$ cat src/rtl/c3po_regm_pkg.sv
// Shared types and constants for the C-3PO register bus initiator.
package c3po_regm_pkg;

   typedef enum logic [1:0] {
      IDLE = 2'd0,
      BUS  = 2'd1,
      RESP = 2'd2
   } c3po_regm_state_e;

   localparam logic RD_WR_READ  = 1'b0;
   localparam logic RD_WR_WRITE = 1'b1;

   localparam int          TIMEOUT_DEF  = 16;
   localparam logic [31:0] ERR_DATA_DEF = 32'hDEAD_C3B0;

endpackage

$ cat src/rtl/c3po_reg_master_if.sv
// Host command/response channels plus the C-3PO register bus, as seen by the initiator.
interface c3po_reg_master_if #(
   parameter int ADDR_SIZE_P = 6,
   parameter int DATA_W_P    = 32
);
   logic                   cmd_valid;
   logic                   cmd_ready;
   logic                   cmd_rd_wr;
   logic [ADDR_SIZE_P-1:0] cmd_addr;
   logic [DATA_W_P-1:0]    cmd_wdata;

   logic                   rsp_valid;
   logic                   rsp_ready;
   logic [DATA_W_P-1:0]    rsp_data;
   logic                   rsp_err;
   logic                   rsp_wr;

   logic [ADDR_SIZE_P-1:0] addr;
   logic                   rd_wr;
   logic                   req;
   logic [DATA_W_P-1:0]    write_val;
   logic [DATA_W_P-1:0]    read_val;
   logic                   ack;

   // master: the initiator itself; slave: host plus register bank side
   modport master (
      input  cmd_valid, cmd_rd_wr, cmd_addr, cmd_wdata, rsp_ready, read_val, ack,
      output cmd_ready, rsp_valid, rsp_data, rsp_err, rsp_wr, addr, rd_wr, req, write_val
   );

   modport slave (
      output cmd_valid, cmd_rd_wr, cmd_addr, cmd_wdata, rsp_ready, read_val, ack,
      input  cmd_ready, rsp_valid, rsp_data, rsp_err, rsp_wr, addr, rd_wr, req, write_val
   );
endinterface

$ cat src/rtl/c3po_regm_timer.sv
// Saturating bus-wait counter: clear loads zero, enable counts up, expired flags TIMEOUT_P-1.
module c3po_regm_timer
   import c3po_regm_pkg::*;
#(
   parameter int TIMEOUT_P = TIMEOUT_DEF
) (
   input  logic clk,
   input  logic reset,
   input  logic clr_i,
   input  logic en_i,
   output logic expired_o
);
   localparam int            TW   = $clog2(TIMEOUT_P);
   localparam logic [TW-1:0] LAST = TW'(TIMEOUT_P - 1);

   logic [TW-1:0] cnt_q, cnt_d;

   always_comb begin
      cnt_d = cnt_q;
      if (clr_i)
         cnt_d = '0;
      else if (en_i && (cnt_q != LAST))
         cnt_d = cnt_q + 1'b1;
   end

   always_ff @(posedge clk) begin
      if (reset) cnt_q <= '0;
      else       cnt_q <= cnt_d;
   end

   assign expired_o = (cnt_q == LAST);
endmodule

$ cat src/rtl/c3po_reg_master.sv
// C-3PO register bus initiator: one command in, one bus transaction, one response out.
// Bus timeout is built only when C3PO_REG_MASTER_TIMEOUT_EN is defined.
module c3po_reg_master
   import c3po_regm_pkg::*;
#(
   parameter int                 ADDR_SIZE_P = 6,
   parameter int                 DATA_W_P    = 32,
   parameter int                 TIMEOUT_P   = TIMEOUT_DEF,
   parameter logic [DATA_W_P-1:0] ERR_DATA_P = DATA_W_P'(ERR_DATA_DEF)
) (
   input  logic                clk,
   input  logic                reset,
   c3po_reg_master_if.master   bus
);
   c3po_regm_state_e       state_q, state_d;
   logic [ADDR_SIZE_P-1:0] addr_q, addr_d;
   logic                   rd_wr_q, rd_wr_d;
   logic [DATA_W_P-1:0]    wdata_q, wdata_d;
   logic                   req_q, req_d;
   logic                   rsp_valid_q, rsp_valid_d;
   logic [DATA_W_P-1:0]    rsp_data_q, rsp_data_d;
   logic                   rsp_err_q, rsp_err_d;
   logic                   rsp_wr_q, rsp_wr_d;
   logic                   tmr_clr, tmr_en, tmr_expired;
   logic                   cmd_ready;

   assign cmd_ready = (state_q == IDLE) && !reset;

`ifdef C3PO_REG_MASTER_TIMEOUT_EN
   c3po_regm_timer #(.TIMEOUT_P(TIMEOUT_P)) u_timer (
      .clk       (clk),
      .reset     (reset),
      .clr_i     (tmr_clr),
      .en_i      (tmr_en),
      .expired_o (tmr_expired)
   );
`else
   // Without the timer BUS waits for ack forever; the timeout parameters only keep the interface uniform.
   assign tmr_expired = 1'b0;
   logic unused_timeout_cfg;
   assign unused_timeout_cfg = tmr_clr ^ tmr_en ^ (^ERR_DATA_P) ^ (TIMEOUT_P == 0);
`endif

   always_comb begin
      state_d     = state_q;
      addr_d      = addr_q;
      rd_wr_d     = rd_wr_q;
      wdata_d     = wdata_q;
      req_d       = req_q;
      rsp_valid_d = rsp_valid_q;
      rsp_data_d  = rsp_data_q;
      rsp_err_d   = rsp_err_q;
      rsp_wr_d    = rsp_wr_q;
      tmr_clr     = 1'b0;
      tmr_en      = 1'b0;
      unique case (state_q)
         IDLE: begin
            if (bus.cmd_valid && cmd_ready) begin
               addr_d  = bus.cmd_addr;
               rd_wr_d = bus.cmd_rd_wr;
               wdata_d = bus.cmd_wdata;
               req_d   = 1'b1;
               tmr_clr = 1'b1;
               state_d = BUS;
            end
         end
         BUS: begin
            // ack takes priority over a timeout landing in the same cycle
            if (bus.ack) begin
               req_d       = 1'b0;
               rsp_data_d  = (rd_wr_q == RD_WR_WRITE) ? '0 : bus.read_val;
               rsp_err_d   = 1'b0;
               rsp_wr_d    = rd_wr_q;
               rsp_valid_d = 1'b1;
               state_d     = RESP;
            end else if (tmr_expired) begin
`ifdef C3PO_REG_MASTER_TIMEOUT_EN
               rsp_data_d  = ERR_DATA_P;
`endif
               req_d       = 1'b0;
               rsp_err_d   = 1'b1;
               rsp_wr_d    = rd_wr_q;
               rsp_valid_d = 1'b1;
               state_d     = RESP;
            end else begin
               tmr_en = 1'b1;
            end
         end
         RESP: begin
            if (bus.rsp_ready) begin
               rsp_valid_d = 1'b0;
               state_d     = IDLE;
            end
         end
         default: state_d = IDLE;
      endcase
   end

   always_ff @(posedge clk) begin
      if (reset) begin
         state_q     <= IDLE;
         addr_q      <= '0;
         rd_wr_q     <= 1'b0;
         wdata_q     <= '0;
         req_q       <= 1'b0;
         rsp_valid_q <= 1'b0;
         rsp_data_q  <= '0;
         rsp_err_q   <= 1'b0;
         rsp_wr_q    <= 1'b0;
      end else begin
         state_q     <= state_d;
         addr_q      <= addr_d;
         rd_wr_q     <= rd_wr_d;
         wdata_q     <= wdata_d;
         req_q       <= req_d;
         rsp_valid_q <= rsp_valid_d;
         rsp_data_q  <= rsp_data_d;
         rsp_err_q   <= rsp_err_d;
         rsp_wr_q    <= rsp_wr_d;
      end
   end

   assign bus.cmd_ready = cmd_ready;
   assign bus.addr      = addr_q;
   assign bus.rd_wr     = rd_wr_q;
   assign bus.write_val = wdata_q;
   assign bus.req       = req_q;
   assign bus.rsp_valid = rsp_valid_q;
   assign bus.rsp_data  = rsp_data_q;
   assign bus.rsp_err   = rsp_err_q;
   assign bus.rsp_wr    = rsp_wr_q;
endmodule
$ cat src/flat_wrapper.sv
// flat-port wrapper written by rule: the top's interface ports become plain ports
module c3po_reg_master_flat import c3po_regm_pkg::*;
#(
   parameter int                 ADDR_SIZE_P = 6,
   parameter int                 DATA_W_P    = 32,
   parameter int                 TIMEOUT_P   = TIMEOUT_DEF,
   parameter logic [DATA_W_P-1:0] ERR_DATA_P = DATA_W_P'(ERR_DATA_DEF)
)
  (clk, reset, bus_cmd_valid, bus_cmd_rd_wr, bus_cmd_addr, bus_cmd_wdata, bus_rsp_ready, bus_read_val, bus_ack, bus_cmd_ready, bus_rsp_valid, bus_rsp_data, bus_rsp_err, bus_rsp_wr, bus_addr, bus_rd_wr, bus_req, bus_write_val);
  c3po_reg_master_if #(.ADDR_SIZE_P(ADDR_SIZE_P), .DATA_W_P(DATA_W_P)) bus_i ();
  input  logic clk;
  input  logic reset;
  input wire logic [$bits(bus_i.cmd_valid)-1:0] bus_cmd_valid;
  input wire logic [$bits(bus_i.cmd_rd_wr)-1:0] bus_cmd_rd_wr;
  input wire logic [$bits(bus_i.cmd_addr)-1:0] bus_cmd_addr;
  input wire logic [$bits(bus_i.cmd_wdata)-1:0] bus_cmd_wdata;
  input wire logic [$bits(bus_i.rsp_ready)-1:0] bus_rsp_ready;
  input wire logic [$bits(bus_i.read_val)-1:0] bus_read_val;
  input wire logic [$bits(bus_i.ack)-1:0] bus_ack;
  output wire logic [$bits(bus_i.cmd_ready)-1:0] bus_cmd_ready;
  output wire logic [$bits(bus_i.rsp_valid)-1:0] bus_rsp_valid;
  output wire logic [$bits(bus_i.rsp_data)-1:0] bus_rsp_data;
  output wire logic [$bits(bus_i.rsp_err)-1:0] bus_rsp_err;
  output wire logic [$bits(bus_i.rsp_wr)-1:0] bus_rsp_wr;
  output wire logic [$bits(bus_i.addr)-1:0] bus_addr;
  output wire logic [$bits(bus_i.rd_wr)-1:0] bus_rd_wr;
  output wire logic [$bits(bus_i.req)-1:0] bus_req;
  output wire logic [$bits(bus_i.write_val)-1:0] bus_write_val;
  assign bus_i.cmd_valid = bus_cmd_valid;
  assign bus_i.cmd_rd_wr = bus_cmd_rd_wr;
  assign bus_i.cmd_addr = bus_cmd_addr;
  assign bus_i.cmd_wdata = bus_cmd_wdata;
  assign bus_i.rsp_ready = bus_rsp_ready;
  assign bus_i.read_val = bus_read_val;
  assign bus_i.ack = bus_ack;
  assign bus_cmd_ready = bus_i.cmd_ready;
  assign bus_rsp_valid = bus_i.rsp_valid;
  assign bus_rsp_data = bus_i.rsp_data;
  assign bus_rsp_err = bus_i.rsp_err;
  assign bus_rsp_wr = bus_i.rsp_wr;
  assign bus_addr = bus_i.addr;
  assign bus_rd_wr = bus_i.rd_wr;
  assign bus_req = bus_i.req;
  assign bus_write_val = bus_i.write_val;
  c3po_reg_master #(.ADDR_SIZE_P(ADDR_SIZE_P), .DATA_W_P(DATA_W_P), .TIMEOUT_P(TIMEOUT_P), .ERR_DATA_P(ERR_DATA_P)) u_core (.clk(clk), .reset(reset), .bus(bus_i));
endmodule
$ cat config.mk
export PLATFORM = ihp-sg13g2
export DESIGN_NAME = c3po_reg_master_flat
export DESIGN_NICKNAME = d
export VERILOG_FILES = /design/src/rtl/c3po_regm_pkg.sv /design/src/rtl/c3po_reg_master_if.sv /design/src/rtl/c3po_regm_timer.sv /design/src/rtl/c3po_reg_master.sv /design/src/flat_wrapper.sv
export SDC_FILE = /design/constraint.sdc
export NUM_CORES = 1
export LEC_CHECK = 0
export ABC_CLOCK_PERIOD_IN_PS = 1000
export BUFFER_PORTS_ARGS = -buffer_cell sg13g2_buf_2
export CORE_MARGIN = 25
export CORE_UTILIZATION = 45
export DETAILED_ROUTE_END_ITERATION = 7
export PLACE_DENSITY = 0.75
export REMOVE_ABC_BUFFERS = 1
export SKIP_CTS_REPAIR_TIMING = 1
export SYNTH_ARGS = -nofsm -noshare
export SYNTH_HDL_FRONTEND = slang
export SYNTH_SLANG_ARGS = --single-unit
$ cat constraint.sdc
create_clock -name clk -period 1 [get_ports clk]
set_input_delay 0.2 -clock clk [delete_from_list [all_inputs] [get_ports clk]]
set_output_delay 0.2 -clock clk [all_outputs]
set_load 0.005 [all_outputs]
$ cat ihp-sg13g2_excerpts/config.mk
# From ihp-sg13g2/config.mk (excerpt)
# A value set with ?= is a default, which the design's own settings replace.
export DONT_USE_CELLS += \
sg13g2_lgcp_1 \
sg13g2_sighold \
sg13g2_slgcp_1 \
sg13g2_dfrbp_2
export IO_PLACER_V ?= Metal2
export IO_PLACER_H ?= Metal3
export MIN_ROUTING_LAYER    ?= Metal2
export MAX_ROUTING_LAYER    ?= Metal5
$ cat ihp-sg13g2_excerpts/tech.lef
# From ihp-sg13g2/lef/sg13g2_tech.lef (excerpt)
LAYER Metal2
  TYPE ROUTING ;
  DIRECTION VERTICAL ;
  PITCH 0.48 ;
  WIDTH 0.20 ;
END Metal2
LAYER Metal3
  TYPE ROUTING ;
  DIRECTION HORIZONTAL ;
  PITCH 0.42 ;
  WIDTH 0.20 ;
END Metal3
LAYER Metal4
  TYPE ROUTING ;
  DIRECTION VERTICAL ;
  PITCH 0.48 ;
  WIDTH 0.20 ;
END Metal4
LAYER Metal5
  TYPE ROUTING ;
  DIRECTION HORIZONTAL ;
  PITCH 0.42 ;
  WIDTH 0.20 ;
END Metal5
# From ihp-sg13g2/lef/sg13g2_stdcell.lef (excerpt)
SITE CoreSite
  CLASS CORE ;
  SIZE 0.48 BY 3.78 ;
END CoreSite
$ cat ihp-sg13g2_excerpts/setRC.tcl
# From ihp-sg13g2/setRC.tcl (excerpt)
# kohm/um and pF/um, for estimates until the routed wires are extracted.
set_layer_rc -layer Metal2 -resistance 2.53519E-03 -capacitance 1.69121E-04
set_layer_rc -layer Metal3 -resistance 1.54329E-03 -capacitance 1.82832E-04
set_layer_rc -layer Metal4 -resistance 6.31424E-04 -capacitance 1.66454E-04
set_layer_rc -layer Metal5 -resistance 6.84051E-04 -capacitance 8.57431E-05
set_wire_rc -signal -resistance 2.07259E-03 -capacitance 1.73072E-04
set_wire_rc -clock -resistance 2.48603E-03 -capacitance 1.44812E-04
$ cat ihp-sg13g2_excerpts/cells.lib
/* An excerpt, not the whole library; the values are those that the flow read. It holds, for a
   selection of cell families, the type with the most total area after synthesis of run 1. Some
   cells of the worst setup path after synthesis of run 1 are included. Delay tables are given for
   some arcs of that path, cut to the rows and columns near its slews and loads. Where several
   tables fit an arc's edges, the slowest sets its delay; tables that set no delay on this path are
   left out. The other tables are samples, cut to their first index points. Other cells, attributes
   and tables are omitted. */
/* ihp-sg13g2/lib/sg13g2_stdcell_typ_1p20V_25C.lib */
library (sg13g2_stdcell_typ_1p20V_25C) {
  delay_model : table_lookup;
  capacitive_load_unit (1,pf);
  leakage_power_unit : "1pW";
  time_unit : "1ns";
  voltage_unit : "1V";
  input_threshold_pct_fall : 50;
  input_threshold_pct_rise : 50;
  nom_temperature : 25;
  nom_voltage : 1.2;
  output_threshold_pct_fall : 50;
  output_threshold_pct_rise : 50;
  slew_lower_threshold_pct_fall : 20;
  slew_lower_threshold_pct_rise : 20;
  slew_upper_threshold_pct_fall : 80;
  slew_upper_threshold_pct_rise : 80;
  operating_conditions (sg13g2_stdcell_typ_1p20V_25C) {
    process : 1;
    temperature : 25;
    voltage : 1.2;
  }
  lu_table_template (TIMING_DELAY_7x7ds1) {
    variable_1 : input_net_transition;
    variable_2 : total_output_net_capacitance;
  }
  power_lut_template (passive_POWER_7x1ds1) {
    variable_1 : input_transition_time;
  }
  cell (sg13g2_and2_1) {
    area : 9.072;
    pin (X) {
      direction : "output";
      function : "(A*B)";
      timing () {
        related_pin : "B";
        timing_sense : positive_unate;
        timing_type : combinational;
        cell_rise (TIMING_DELAY_7x7ds1) {
          index_1 ("0.0186, 0.0966");
          index_2 ("0.001, 0.0234, 0.039");
          values ( \
            "0.0708644, 0.139707, 0.183297", \
            "0.101782, 0.171414, 0.21506" \
          );
        }
      }
    }
    pin (A) {
      direction : "input";
      capacitance : 0.00254256;
    }
    pin (B) {
      direction : "input";
      capacitance : 0.00253612;
    }
  }
  cell (sg13g2_buf_16) {
    area : 45.36;
    pin (X) {
      direction : "output";
      function : "A";
      timing () {
        related_pin : "A";
        timing_sense : positive_unate;
        timing_type : combinational;
        cell_rise (TIMING_DELAY_7x7ds1) {
          index_1 ("0.0186, 0.0966");
          index_2 ("0.001, 0.3744, 0.624");
          values ( \
            "0.0559696, 0.129942, 0.174003", \
            "0.09361, 0.168776, 0.212744" \
          );
        }
      }
    }
    pin (A) {
      direction : "input";
      capacitance : 0.0170499;
    }
  }
  cell (sg13g2_buf_8) {
    area : 23.5872;
    pin (X) {
      direction : "output";
      function : "A";
      timing () {
        related_pin : "A";
        timing_sense : positive_unate;
        timing_type : combinational;
        cell_rise (TIMING_DELAY_7x7ds1) {
          index_1 ("0.0186, 0.0966");
          index_2 ("0.001, 0.1872, 0.312");
          values ( \
            "0.0558704, 0.128711, 0.172578", \
            "0.0936785, 0.167695, 0.211413" \
          );
        }
        cell_fall (TIMING_DELAY_7x7ds1) {
          index_1 ("0.0186, 0.0966");
          index_2 ("0.001, 0.1872");
          values ( \
            "0.0630408, 0.128584", \
            "0.100198, 0.166951" \
          );
        }
      }
    }
    pin (A) {
      direction : "input";
      capacitance : 0.00856578;
    }
  }
  cell (sg13g2_dfrbpq_1) {
    area : 48.9888;
    cell_leakage_power : 510.516;
    pin (Q) {
      direction : "output";
      function : "IQ";
    }
    pin (CLK) {
      direction : "input";
      capacitance : 0.00276968;
      internal_power () {
        rise_power (passive_POWER_7x1ds1) {
          index_1 ("0.0186, 0.0966");
          values ( \
            "0.0110468, 0.0106605" \
          );
        }
      }
    }
    pin (D) {
      direction : "input";
      capacitance : 0.00141962;
    }
    pin (RESET_B) {
      direction : "input";
      capacitance : 0.00508666;
    }
    ff (IQ,IQN) {
      clear : "RESET_B'";
      clocked_on : "CLK";
      next_state : "D";
    }
  }
  cell (sg13g2_mux2_1) {
    area : 18.144;
    cell_leakage_power : 246.339;
    pin (X) {
      direction : "output";
      function : "(!S*A0)+(S*A1)";
      timing () {
        related_pin : "S";
        timing_sense : negative_unate;
        timing_type : combinational;
        when : "(A0 * !A1)";
        cell_fall (TIMING_DELAY_7x7ds1) {
          index_1 ("0.0186, 0.0966");
          index_2 ("0.001, 0.0234, 0.039");
          values ( \
            "0.138607, 0.204684, 0.240811", \
            "0.171992, 0.237997, 0.274246" \
          );
        }
      }
    }
    pin (A0) {
      direction : "input";
      capacitance : 0.00278055;
    }
    pin (A1) {
      direction : "input";
      capacitance : 0.00288461;
    }
    pin (S) {
      direction : "input";
      capacitance : 0.00505031;
    }
  }
  cell (sg13g2_nor2b_1) {
    area : 9.072;
    cell_leakage_power : 130.258;
    pin (Y) {
      direction : "output";
      function : "!(A+!B_N)";
    }
    pin (A) {
      direction : "input";
      capacitance : 0.00292348;
    }
    pin (B_N) {
      direction : "input";
      capacitance : 0.00226593;
    }
  }
  cell (sg13g2_nor3_2) {
    area : 16.3296;
    pin (Y) {
      direction : "output";
      function : "!(A+B+C)";
      timing () {
        related_pin : "C";
        timing_sense : negative_unate;
        timing_type : combinational;
        cell_rise (TIMING_DELAY_7x7ds1) {
          index_1 ("0.0186, 0.0966, 0.174");
          index_2 ("0.001, 0.0468");
          values ( \
            "0.0462979, 0.253526", \
            "0.0695274, 0.282839", \
            "0.0837911, 0.313448" \
          );
        }
      }
    }
    pin (A) {
      direction : "input";
      capacitance : 0.00575969;
    }
    pin (B) {
      direction : "input";
      capacitance : 0.0057518;
    }
    pin (C) {
      direction : "input";
      capacitance : 0.00557185;
    }
  }
}
Use of the excerpt's cells after synthesis of run 1
{"lib_cell": "dfrbpq_1", "count": 76, "total_area_um2": 3723.1}
{"lib_cell": "mux2_1", "count": 41, "total_area_um2": 743.9}
{"lib_cell": "nor2b_1", "count": 69, "total_area_um2": 626.0}
{"lib_cell": "buf_16", "count": 4, "total_area_um2": 181.4}
{"lib_cell": "buf_8", "count": 2, "total_area_um2": 47.2}
{"lib_cell": "nor3_2", "count": 1, "total_area_um2": 16.3}
{"lib_cell": "and2_1", "count": 1, "total_area_um2": 9.1}
{"lib_cell": "types not in the excerpt (14)", "count": 131, "total_area_um2": 1126.7}
{"lib_cell": "total", "count": 325, "total_area_um2": 6473.8}

Worst setup path after synthesis of run 1, arc by arc
Ideal clock, no wire load.
{"block": "synth_path_start", "path_kind": "input-to-reg", "input_arrival_ns": 0.2000}
{"lib_cell": "buf_8", "arc": "A -> X", "edge_in_out": "fall -> fall", "input_slew_ns": 0.0000, "fanout": 6, "load_cap_pF": 0.0166, "arc_delay_ns": 0.0596, "t_out_ns": 0.2596}
{"lib_cell": "nor3_2", "arc": "C -> Y", "edge_in_out": "fall -> rise", "input_slew_ns": 0.0212, "fanout": 2, "load_cap_pF": 0.0076, "arc_delay_ns": 0.0769, "t_out_ns": 0.3366}
{"lib_cell": "and2_1", "arc": "B -> X", "edge_in_out": "rise -> rise", "input_slew_ns": 0.0885, "fanout": 1, "load_cap_pF": 0.0087, "arc_delay_ns": 0.1225, "t_out_ns": 0.4591}
{"lib_cell": "buf_8", "arc": "A -> X", "edge_in_out": "rise -> rise", "input_slew_ns": 0.0497, "fanout": 4, "load_cap_pF": 0.0693, "arc_delay_ns": 0.0978, "t_out_ns": 0.5569}
{"lib_cell": "buf_16", "arc": "A -> X", "edge_in_out": "rise -> rise", "input_slew_ns": 0.0485, "fanout": 10, "load_cap_pF": 0.0510, "arc_delay_ns": 0.0804, "t_out_ns": 0.6373}
{"lib_cell": "mux2_1", "arc": "S -> X", "edge_in_out": "rise -> fall", "input_slew_ns": 0.0279, "fanout": 1, "load_cap_pF": 0.0014, "arc_delay_ns": 0.1438, "t_out_ns": 0.7811}
{"block": "synth_capture", "arrival_ns": 0.7811, "t_required_ns": 0.8782, "path_slack_ns": 0.0971}

==> flow_summary.ini, run 1 <==
[routing]
wl_per_cell_um = 24.8
via_per_inst = 4.67
drtAntennaViolNets = 0
drt_iter0_markers = 108
dr_total_vias = 2815
first_pass_iters = 4
drc_errors = 0
route.final.wire_length_um = 15000

[floorplan]
n_tap_cell = 0
start_util_pct = 46.4
die_h_um = 170
core-area_um2 = 13900
io_pins = 152
rows = 31
dieArea_um2 = 28900
die_x_um = 170

[clocking]
clock-root-buffer = buf_4
cts_tree = built
cts_inserted_buffers = 17
clockBufferDepth = 2
cts_htree_levels = 4
insertion_delay_ns = 0.33
cts.sinks = 76
clk_pin_slew_ns = 0.03

[cells_and_area]
syn_to_final_growth_pct = 41.6
multi_input_area_um2 = 2330
diodes = 0
fillers = 686
seqCellArea_um2 = 3730
nNetsFinal = 677
drive_gt1_share_pct = 32.5
utilization_pct = 65.7
instances_no_fill = 603

[yosys]
synth.yosys.seq_area_share_pct = 57.5
ys_seq_elements = 76
yosys.cell_types.count = 21
synthCells = 325
postSynthAreaPerCell_um2 = 19.9
syn_area_um2 = 6470
synth_warnings = 1

[power]
ir_drop_mv = 13.7
switching_share_pct = 16.1
p_int_w = 0.00603
switchingPower_w = 0.00115
seqPwrFrac_pct = 61.2
pwr_density_cell_nw_per_um2 = 783
pwr-share-comb_pct = 10.8
finalPower_w = 0.00718
p_clk_share_pct = 28.0
p_leak_nw = 366

[run_status]
violations = max-fanout violations, negative setup slack
outcome = complete, but fails checks

[sta]
setup_viol = 1
drv_slew = 0
tightest_slew_ns = 0.188
holdWs_ns = 0.0406
max_freq_mhz = 994
setup_ws_ns = -0.00584
finalCritPeriodShare_pct = 101
clock_skew_ns = 0.00355
drv_fanout = 1
final.min_clock_period_ns = 1.01
rsz0062_at_grt = yes
slew_headroom_pct = 92.5
final-hold-violation-count = 0

[worst_setup_path]
crit_family = flip-flops
start_kind = register
crit_path_end_kind = primary output
arrival_ns = 0.81
critPathSlowestCell = dfrbpq_2
cp_max_fo = 3
cp_num_buf_inv = 2
crit_type = reg2out
max_stage_delay_ns = 0.19
required_ns = 0.80
crit_chain = nor3_2, buf_1, buf_2

[grt]
antenna_found_initial = 0
grt_max_degree = 17
grt-ovfl-total = 0
track_usage_pct = 6.97
grt_pass1_wl_um = 21800
grt_pass1_vias = 3056

[placement]
portBuffers = 150
dp_cells = 571
gp_congestion = 0.578
dp_hpwl_um = 12600
dp_slack_ns = -0.305

[flow_run]
max_cap_viol_count = 0

[worst_hold_path]
hold_path_class = in2reg
## cell usage in the layout, fill, tap and decap left out, types with 26 or more instances in the layout
| master | instances |
|---|---|
| buf_2 | 158 |
| tiehi | 76 |
| dfrbpq_1 | 73 |
| nor2b_1 | 69 |
| mux2_1 | 41 |
| buf_1 | 34 |
| nand2_1 | 32 |
| a21oi_1 | 32 |
| nand2b_1 | 30 |
| buf_8 | 26 |
## area by class of cell
class	count	share of cell area, %
inverter	2	0.119
clock buffer	17	4.27
sequential	76	40.7
multi-input combinational	219	25.4
tie	77	6.10
timing repair buffer	208	23.2
clock inverter	4	0.237
## per-stage QoR
| step | TNS, ns | cell area, um^2 |
|---|---|---|
| after floorplan | -42.44 | 6620 |
| after global placement | -1.52 | 8470 |
| after detailed placement | -3.83 | 8480 |
| after CTS | -2.36 | 8890 |
| after global routing | -0.333 | 9170 |
| final | -0.00584 | 9170 |
## synth_stat cells
| master | count | area, um^2 |
|---|---|---|
| dfrbpq_1 | 76 | 3720 |
| nor2b_1 | 69 | 626 |
| mux2_1 | 41 | 744 |
| a21oi_1 | 32 | 290 |
| nand2_1 | 32 | 232 |
| nand2b_1 | 30 | 272 |
| buf_1 | 16 | 116 |
| nand3b_1 | 6 | 76.2 |
| buf_16 | 4 | 181 |
| o21ai_1 | 4 | 36.3 |
| buf_4 | 3 | 43.5 |
| buf_8 | 2 | 47.2 |
| inv_1 | 2 | 10.9 |
| and2_1 | 1 | 9.07 |
| buf_2 | 1 | 9.07 |
| nor2_1 | 1 | 7.26 |
| nor3_1 | 1 | 9.07 |
| nor3_2 | 1 | 16.3 |
| or2_1 | 1 | 9.07 |
| tiehi | 1 | 7.26 |
| tielo | 1 | 7.26 |
## power groups by stage
stage / combinational (W) / clock (W) / sequential (W)
2_1_floorplan: 0.000319 / 0 / 0.00443
3_3_place_gp: 0.000700 / 0 / 0.00443
3_5_place_dp: 0.000713 / 0 / 0.00444
4_1_cts: 0.000716 / 0.00205 / 0.00440
5_1_grt: 0.000852 / 0.00218 / 0.00441
6_report: 0.000779 / 0.00201 / 0.00439
## cells by family (layout without fill, tap and decap cells)
kind of cell / count (synthesis) / after routing / synth area share, %
buffers and inverters: 28 / 231 / 6.31
multiplexers: 41 / 41 / 11.5
other: 2 / 77 / 0.224
AO/OA/AOI/OAI: 36 / 36 / 5.04
AND/OR/NAND/NOR: 142 / 142 / 19.4
flip-flops: 76 / 76 / 57.5
## path summary, 6_finish.rpt
check | from | endpoint | depth (start not counted) | slack, ns
max | u_core.state_q[0] | bus_cmd_ready | 3 | -0.006
min | bus_read_val[16] | u_core.bus.rsp_data[16] | 3 | 0.04
max reg2reg | u_core.state_q[0] | u_core.bus.write_val[11] | 6 | 0.01
min reg2reg | u_core.bus.rsp_data[6] | u_core.bus.rsp_data[6] | 2 | 0.30
## registers in the layout, indices dropped and copies added, names as in the netlist
name                  flops
u_core.state_q            2
u_core.bus.write_val     32
u_core.bus.rsp_data      32
u_core.bus.req            1
u_core.bus.addr           6
u_core.bus.rsp_wr         1
u_core.bus.rsp_valid      1
u_core.bus.rd_wr          1
## metal layers
metal / wire (um) / GRT usage, % / vias up
Metal2: 7550 / 15.7 / 1220
Metal1: - / - / 1591
Metal3: 7390 / 12.5 / 4
Metal5: 0 / 0 / -
Metal4: 10 / 0 / 0
## worst register-to-register path: cells and delay by family, from the launching register on
family	cells	stage delay [ns]
mux	1	0.16
simple gates	2	0.28
buf+inv	3	0.24
flops	1	0.19
Power figures use the tool's default switching activity.
==> inputs of run 2 (changes only) <==
PLACE_DENSITY = 0.76   (was 0.75)
SYNTH_HIERARCHICAL = 1   (was unset)
==> run 2 against run 1 <==
Effect of this change: the flow finishes with violations (max-fanout violations); core utilization up 0.25 points; sequential power about the same; non-clock buffer count down 8; largest power group unchanged; highest routed layer unchanged.
==> flow_summary.ini, run 2 <==
[grt]
grt-ovfl-total = 0
grt_max_degree = 17
grt_pass1_vias = 3103
antenna_found_initial = 0
grt_pass1_wl_um = 21900
track_usage_pct = 7.21

[yosys]
synth_area_leaders = dfrbpq_1 (61%), mux2_1 (12%), nor2b_1 (5.8%)
synthTopCellsByCount = dfrbpq_1 (76), mux2_1 (39), nor2b_1 (39)
synth_warnings = 4
synth-xor-area-share_pct = 0
synth_top_area_share_pct = 60.9
ys_seq_elements = 76
synth_comb_area_leader = simple AND/OR/NAND/NOR gates
ys.flop_type = dfrbpq_1
synth_compound_area_share_pct = 5.93
synth.yosys.seq_area_share_pct = 60.9
synth_mux_area_share_pct = 11.6
yosys.cell_types.count = 22
synthCells = 303
postSynthAreaPerCell_um2 = 20.2
yosysMostFrequentCell = dfrbpq_1
synthSimpleGateAreaFrac_pct = 16.9
syn_area_um2 = 6110
yosysTopAreaCell = dfrbpq_1

[floorplan]
die_x_um = 167
io_pins = 152
die_h_um = 167
n_tap_cell = 0
core-area_um2 = 13100
start_util_pct = 46.6
dieArea_um2 = 27700
rows = 30

[worst_hold_path]
hold_path_class = in2reg
hold_depth = 2

[clocking]
cts_tree = built
insertion_delay_ns = 0.33
cts_htree_levels = 4
clk_pin_slew_ns = 0.03
clock-root-buffer = buf_4
cts.sinks = 76
cts_inserted_buffers = 17
clockBufferDepth = 2

[run_status]
violations = max-fanout violations
outcome = complete, but fails checks

[sta]
setup_viol = 0
clock_skew_ns = 0.00407
setup_ws_ns = 0.0463
tightest_slew_ns = 0.191
drv_slew = 0
drv_fanout = 1
max_freq_mhz = 1050
finalCritPeriodShare_pct = 95.4
final.min_clock_period_ns = 0.954
final-hold-violation-count = 0
slew_headroom_pct = 92.4

[worst_setup_path]
crit_type = reg2out
start_kind = register
critical_path_depth = 2
crit_path_end_kind = primary output
cp_num_buf_inv = 1
r2r-start = u_core/state_q[0]
rrSetupSlack_ns = 0.08
required_ns = 0.80
critPathCapture = bus_cmd_ready
max_stage_delay_ns = 0.19
startpoint = u_core/state_q[0]
cp_max_fo = 3
reg2reg_to = u_core/bus.rsp_data[12]
crit_chain = nor3_2, buf_2
crit_family = flip-flops
r2r_cells = 6
critPathSlowestCell = dfrbpq_2
arrival_ns = 0.75

[routing]
highest_layer = Metal4
wl_per_cell_um = 26.1
dr_total_vias = 2850
metal2_length_um = 7370
drt_iter0_markers = 99
via_per_inst = 4.99
wl_metal4_um = 128
wl_metal3_um = 7430
first_pass_iters = 4
drc_errors = 0
route.final.wire_length_um = 14900
drtAntennaViolNets = 0

[cells_and_area]
seqCellArea_um2 = 3730
drive_gt1_share_pct = 32.4
syn_to_final_growth_pct = 41.5
stdcell_area_um2 = 8650
nNetsFinal = 645
final_common_cell = buf_2
mostFrequentLayoutCells = buf_2 (157), tiehi (76), dfrbpq_1 (74)
diodes = 0
multi_input_area_um2 = 2100
instances_no_fill = 571
fillers = 657

[power]
p_leak_nw = 332
finalPower_w = 0.00709
ir_drop_mv = 22.4
pwr_density_cell_nw_per_um2 = 819

[placement]
portBuffers = 150
dp_hpwl_um = 12700
gp_congestion = 0.576
dpl-instance-area_um2 = 8230
dp_cells = 549
dp_slack_ns = 0.0252

[flow_run]
max_cap_viol_count = 0
[run 2: worst min path at each step]
stage,endpoint,slack [ns],startpoint
after global placement,u_core/bus.rsp_data[17],0.28,u_core/bus.rsp_data[17]
final,u_core/bus.write_val[7],0.06,bus_cmd_wdata[7]
after global routing,u_core/bus.rsp_data[5],0.02,bus_read_val[5]
after CTS,u_core/bus.rsp_data[18],0.04,bus_read_val[18]
after detailed placement,u_core/bus.rsp_data[11],0.29,u_core/bus.rsp_data[11]
after floorplan,u_core/bus.req,0.25,reset
[run 2: routing by layer]
metal | track usage (%) | vias to the layer above
Metal2 | 16.3 | 1253
Metal3 | 12.9 | 29
Metal5 | 0 | -
Metal4 | 0 | 0
Metal1 | - | 1568
[run 2: logic make-up after synthesis]
kind of cell	Yosys count
flip-flops	76
AO/OA/AOI/OAI	40
buffers and inverters	33
AND/OR/NAND/NOR	113
multiplexers	39
other	2
[run 2: stage by stage]
stage	hold slack (ns)	TNS (ns)	utilization, %
5_1_grt	0.0194	-0.00117	66.0
3_5_place_dp	0.287	0	62.7
3_3_place_gp	0.280	0	62.7
4_1_cts	0.0434	-0.000355	65.9
2_1_floorplan	0.253	-14.95	-
6_report	0.0590	0	66.0
[run 2: final cells by class]
| cell class | instances | area share [%] |
|---|---|---|
| Clock inverter | 4 | 0.252 |
| Sequential cell | 76 | 43.1 |
| Clock buffer | 17 | 4.53 |
| Inverter | 5 | 0.314 |
| Timing Repair Buffer | 200 | 21.1 |
| Multi-Input combinational cell | 192 | 24.3 |
| Tie cell | 77 | 6.46 |
[run 2: power breakdown]
part	switching (W)	internal (W)
Combinational	0.000303	0.000379
Sequential	0.0000603	0.00435
Clock	0.000783	0.00122
==> inputs of run 3 (changes only) <==
ABC_AREA = 1   (was unset)
CTS_BUF_LIST = sg13g2_buf_4   (was unset)
PLACE_DENSITY = 0.75   (was 0.76)
==> run 3 against run 2 <==
Effect of this change: the run still ends with max-fanout violations unresolved; register-to-register slack lost 0.04 ns; cell count is 8.6% higher; area after synthesis up 2.6%; global-route usage is 0.21 points higher; largest power group unchanged.
==> flow_summary.ini, run 3 <==
[sta]
final.setup.tns_ns = 0
setup_viol = 0
tightest_slew_ns = 0.188
clock_skew_ns = 0.00528
final-hold-violation-count = 0
drv_slew = 0
rsz0062_at_grt = yes
slew_headroom_pct = 92.5
finalCritPeriodShare_pct = 96.1
final.min_clock_period_ns = 0.961
max_freq_mhz = 1040
drv_fanout = 1

[yosys]
postSynthAreaPerCell_um2 = 18.0
yosysTopAreaCell = dfrbpq_1
synthTopCellsByCount = dfrbpq_1 (76), inv_1 (45), nand3_1 (42), o21ai_1 (42), a21oi_1 (40)
yosysMostFrequentCell = dfrbpq_1
syn_area_um2 = 6280
ys.flop_type = dfrbpq_1
synth_warnings = 4
synth_top_area_share_pct = 59.3
synth.yosys.seq_area_share_pct = 59.3
ys_seq_elements = 76
yosys.cell_types.count = 20
synthCells = 349
synth_area_leaders = dfrbpq_1 (59%), a21oi_2 (6.2%), nand3_1 (6.1%)

[power]
switchingPower_w = 0.00116
switching_share_pct = 17.8
ir_drop_mv = 8.73
seqPwrFrac_pct = 68.1
p_clk_share_pct = 20.0
p_leak_nw = 334
pwr-share-comb_pct = 11.8
pwr_density_cell_nw_per_um2 = 748
p_int_w = 0.00538

[cells_and_area]
instances_no_fill = 620
nNetsFinal = 694
fillers = 704
syn_to_final_growth_pct = 39.4
diodes = 0
drive_gt1_share_pct = 39.2
final_common_cell = buf_2
seqCellArea_um2 = 3730
mostFrequentLayoutCells = buf_2 (168), tiehi (76), dfrbpq_1 (74)
multi_input_area_um2 = 1940

[floorplan]
die_x_um = 168
die_h_um = 168
io_pins = 152
core-area_um2 = 13300
rows = 30
n_tap_cell = 0
dieArea_um2 = 28300
start_util_pct = 47.1

[worst_setup_path]
critPathSlowestCell = dfrbpq_2
max_stage_delay_ns = 0.20
required_ns = 1.15
r2r_cells = 7
start_kind = register
reg2reg_to = u_core/bus.rsp_data[17]
cp_max_fo = 8
r2r-start = u_core/state_q[1]
cp_num_buf_inv = 4
crit_chain = buf_8, nor2_2, buf_4, buf_8, buf_4, a21oi_1, nor3_2
crit_path_end_kind = register
arrival_ns = 1.11
rrSetupSlack_ns = 0.04
crit_family = buffers and inverters
crit_type = reg2reg

[routing]
drtAntennaViolNets = 0
drt_iter0_markers = 167
drc_errors = 0
wl_metal4_um = 99
wl_per_cell_um = 25.1
route.final.wire_length_um = 15600
dr_total_vias = 3135
via_per_inst = 5.06
wl_metal3_um = 7810
first_pass_iters = 4
metal2_length_um = 7660

[worst_hold_path]
min_to = u_core/bus.addr[0]
hold_depth = 3
holdCritStartpoint = bus_cmd_addr[0]
hold_path_class = in2reg

[clocking]
cts_htree_levels = 4
cts_tree = built
clock-root-buffer = buf_4
cts_inserted_buffers = 17
insertion_delay_ns = 0.29
clockBufferDepth = 2
clk_pin_slew_ns = 0.04
cts.sinks = 76

[placement]
portBuffers = 150
gp_congestion = 0.602
dp_cells = 599
dp_hpwl_um = 13000

[grt]
grt_pass1_wl_um = 23200
track_usage_pct = 7.43
grt_pass1_vias = 3303
antenna_found_initial = 0
grt_max_degree = 17
grt-ovfl-total = 0

[run_status]
outcome = complete, but fails checks
violations = max-fanout violations

[flow_run]
max_cap_viol_count = 0
## run 3: changes by cell type after synthesis, sizes merged, moves of 29 or more
cell / previous run / this run
a21oi: 36 / 67
inv: 5 / 46
mux2: 39 / 0
nand2: 34 / 5
nand3: 1 / 42
nand4: 32 / 0
nor2b: 39 / 1
nor3: 1 / 33
o21ai: 4 / 42
## run 3: metrics by stage
step | total power [W] | hold slack [ns] | worst slack (ns) | area, um^2 | util, %
after floorplan | 0.00477 | 0.253 | -1.75 | 6430 | -
after global placement | 0.00523 | 0.278 | 0.0129 | 8380 | 62.8
after detailed placement | 0.00526 | 0.281 | -0.0623 | 8390 | 62.9
after CTS | 0.00656 | 0.0718 | -0.0818 | 8660 | 64.9
after global routing | 0.00682 | 0.0503 | -0.0141 | 8750 | 65.6
final | 0.00655 | 0.0862 | 0.0394 | 8750 | 65.6
## run 3: routing by layer
layer | track usage [%] | up-vias | share of wire (%)
Metal5 | 0 | - | 0.090
Metal4 | 0 | 4 | 0.64
Metal3 | 13.2 | 33 | 50
Metal2 | 16.9 | 1397 | 49
Metal1 | - | 1701 | -
## run 3: cell type report
cell class	count	share of cell area [%]
repair buffers	207	22.9
clock inverters	4	0.249
inverters	46	2.88
tie cells	77	6.39
clock buffers	17	2.82
multi-input cells	193	22.1
flip-flops and latches	76	42.6
## run 3: cells by family after synthesis
family,Yosys count,synth area share [%]
compound gates,109,18.1
buf+inv,78,10.3
flops,76,59.3
other cells,2,0.231
simple gates,84,12.1
## run 3: worst reg2reg max path, stage delays in order, from the launching register on
cell	delay, ns
dfrbpq_2	0.20
buf_8	0.08
nor2_2	0.07
buf_4	0.11
buf_8	0.07
buf_4	0.10
a21oi_1	0.09
nor3_2	0.11
## run 3: how the worst max path moves through the flow
stage | from | endpoint | slack [ns] | cells after the start
after CTS | u_core/state_q[1] | u_core/bus.rsp_data[14] | -0.08 | 7
after global placement | reset | u_core/bus.addr[5] | 0.01 | 8
after floorplan | reset | u_core/bus.addr[0] | -1.75 | 3
final | u_core/state_q[1] | u_core/bus.rsp_data[17] | 0.04 | 7
after detailed placement | u_core/state_q[1] | u_core/bus.rsp_data[14] | -0.06 | 7
after global routing | u_core/state_q[0] | u_core/bus.addr[5] | -0.01 | 6
## run 3: power groups by stage
stage / clock network, W / logic [W] / registers [W]
5_1_grt: 0.00149 / 0.000858 / 0.00447
3_3_place_gp: 0 / 0.000733 / 0.00450
4_1_cts: 0.00134 / 0.000757 / 0.00446
6_report: 0.00131 / 0.000775 / 0.00446
2_1_floorplan: 0 / 0.000276 / 0.00450
3_5_place_dp: 0 / 0.000754 / 0.00451
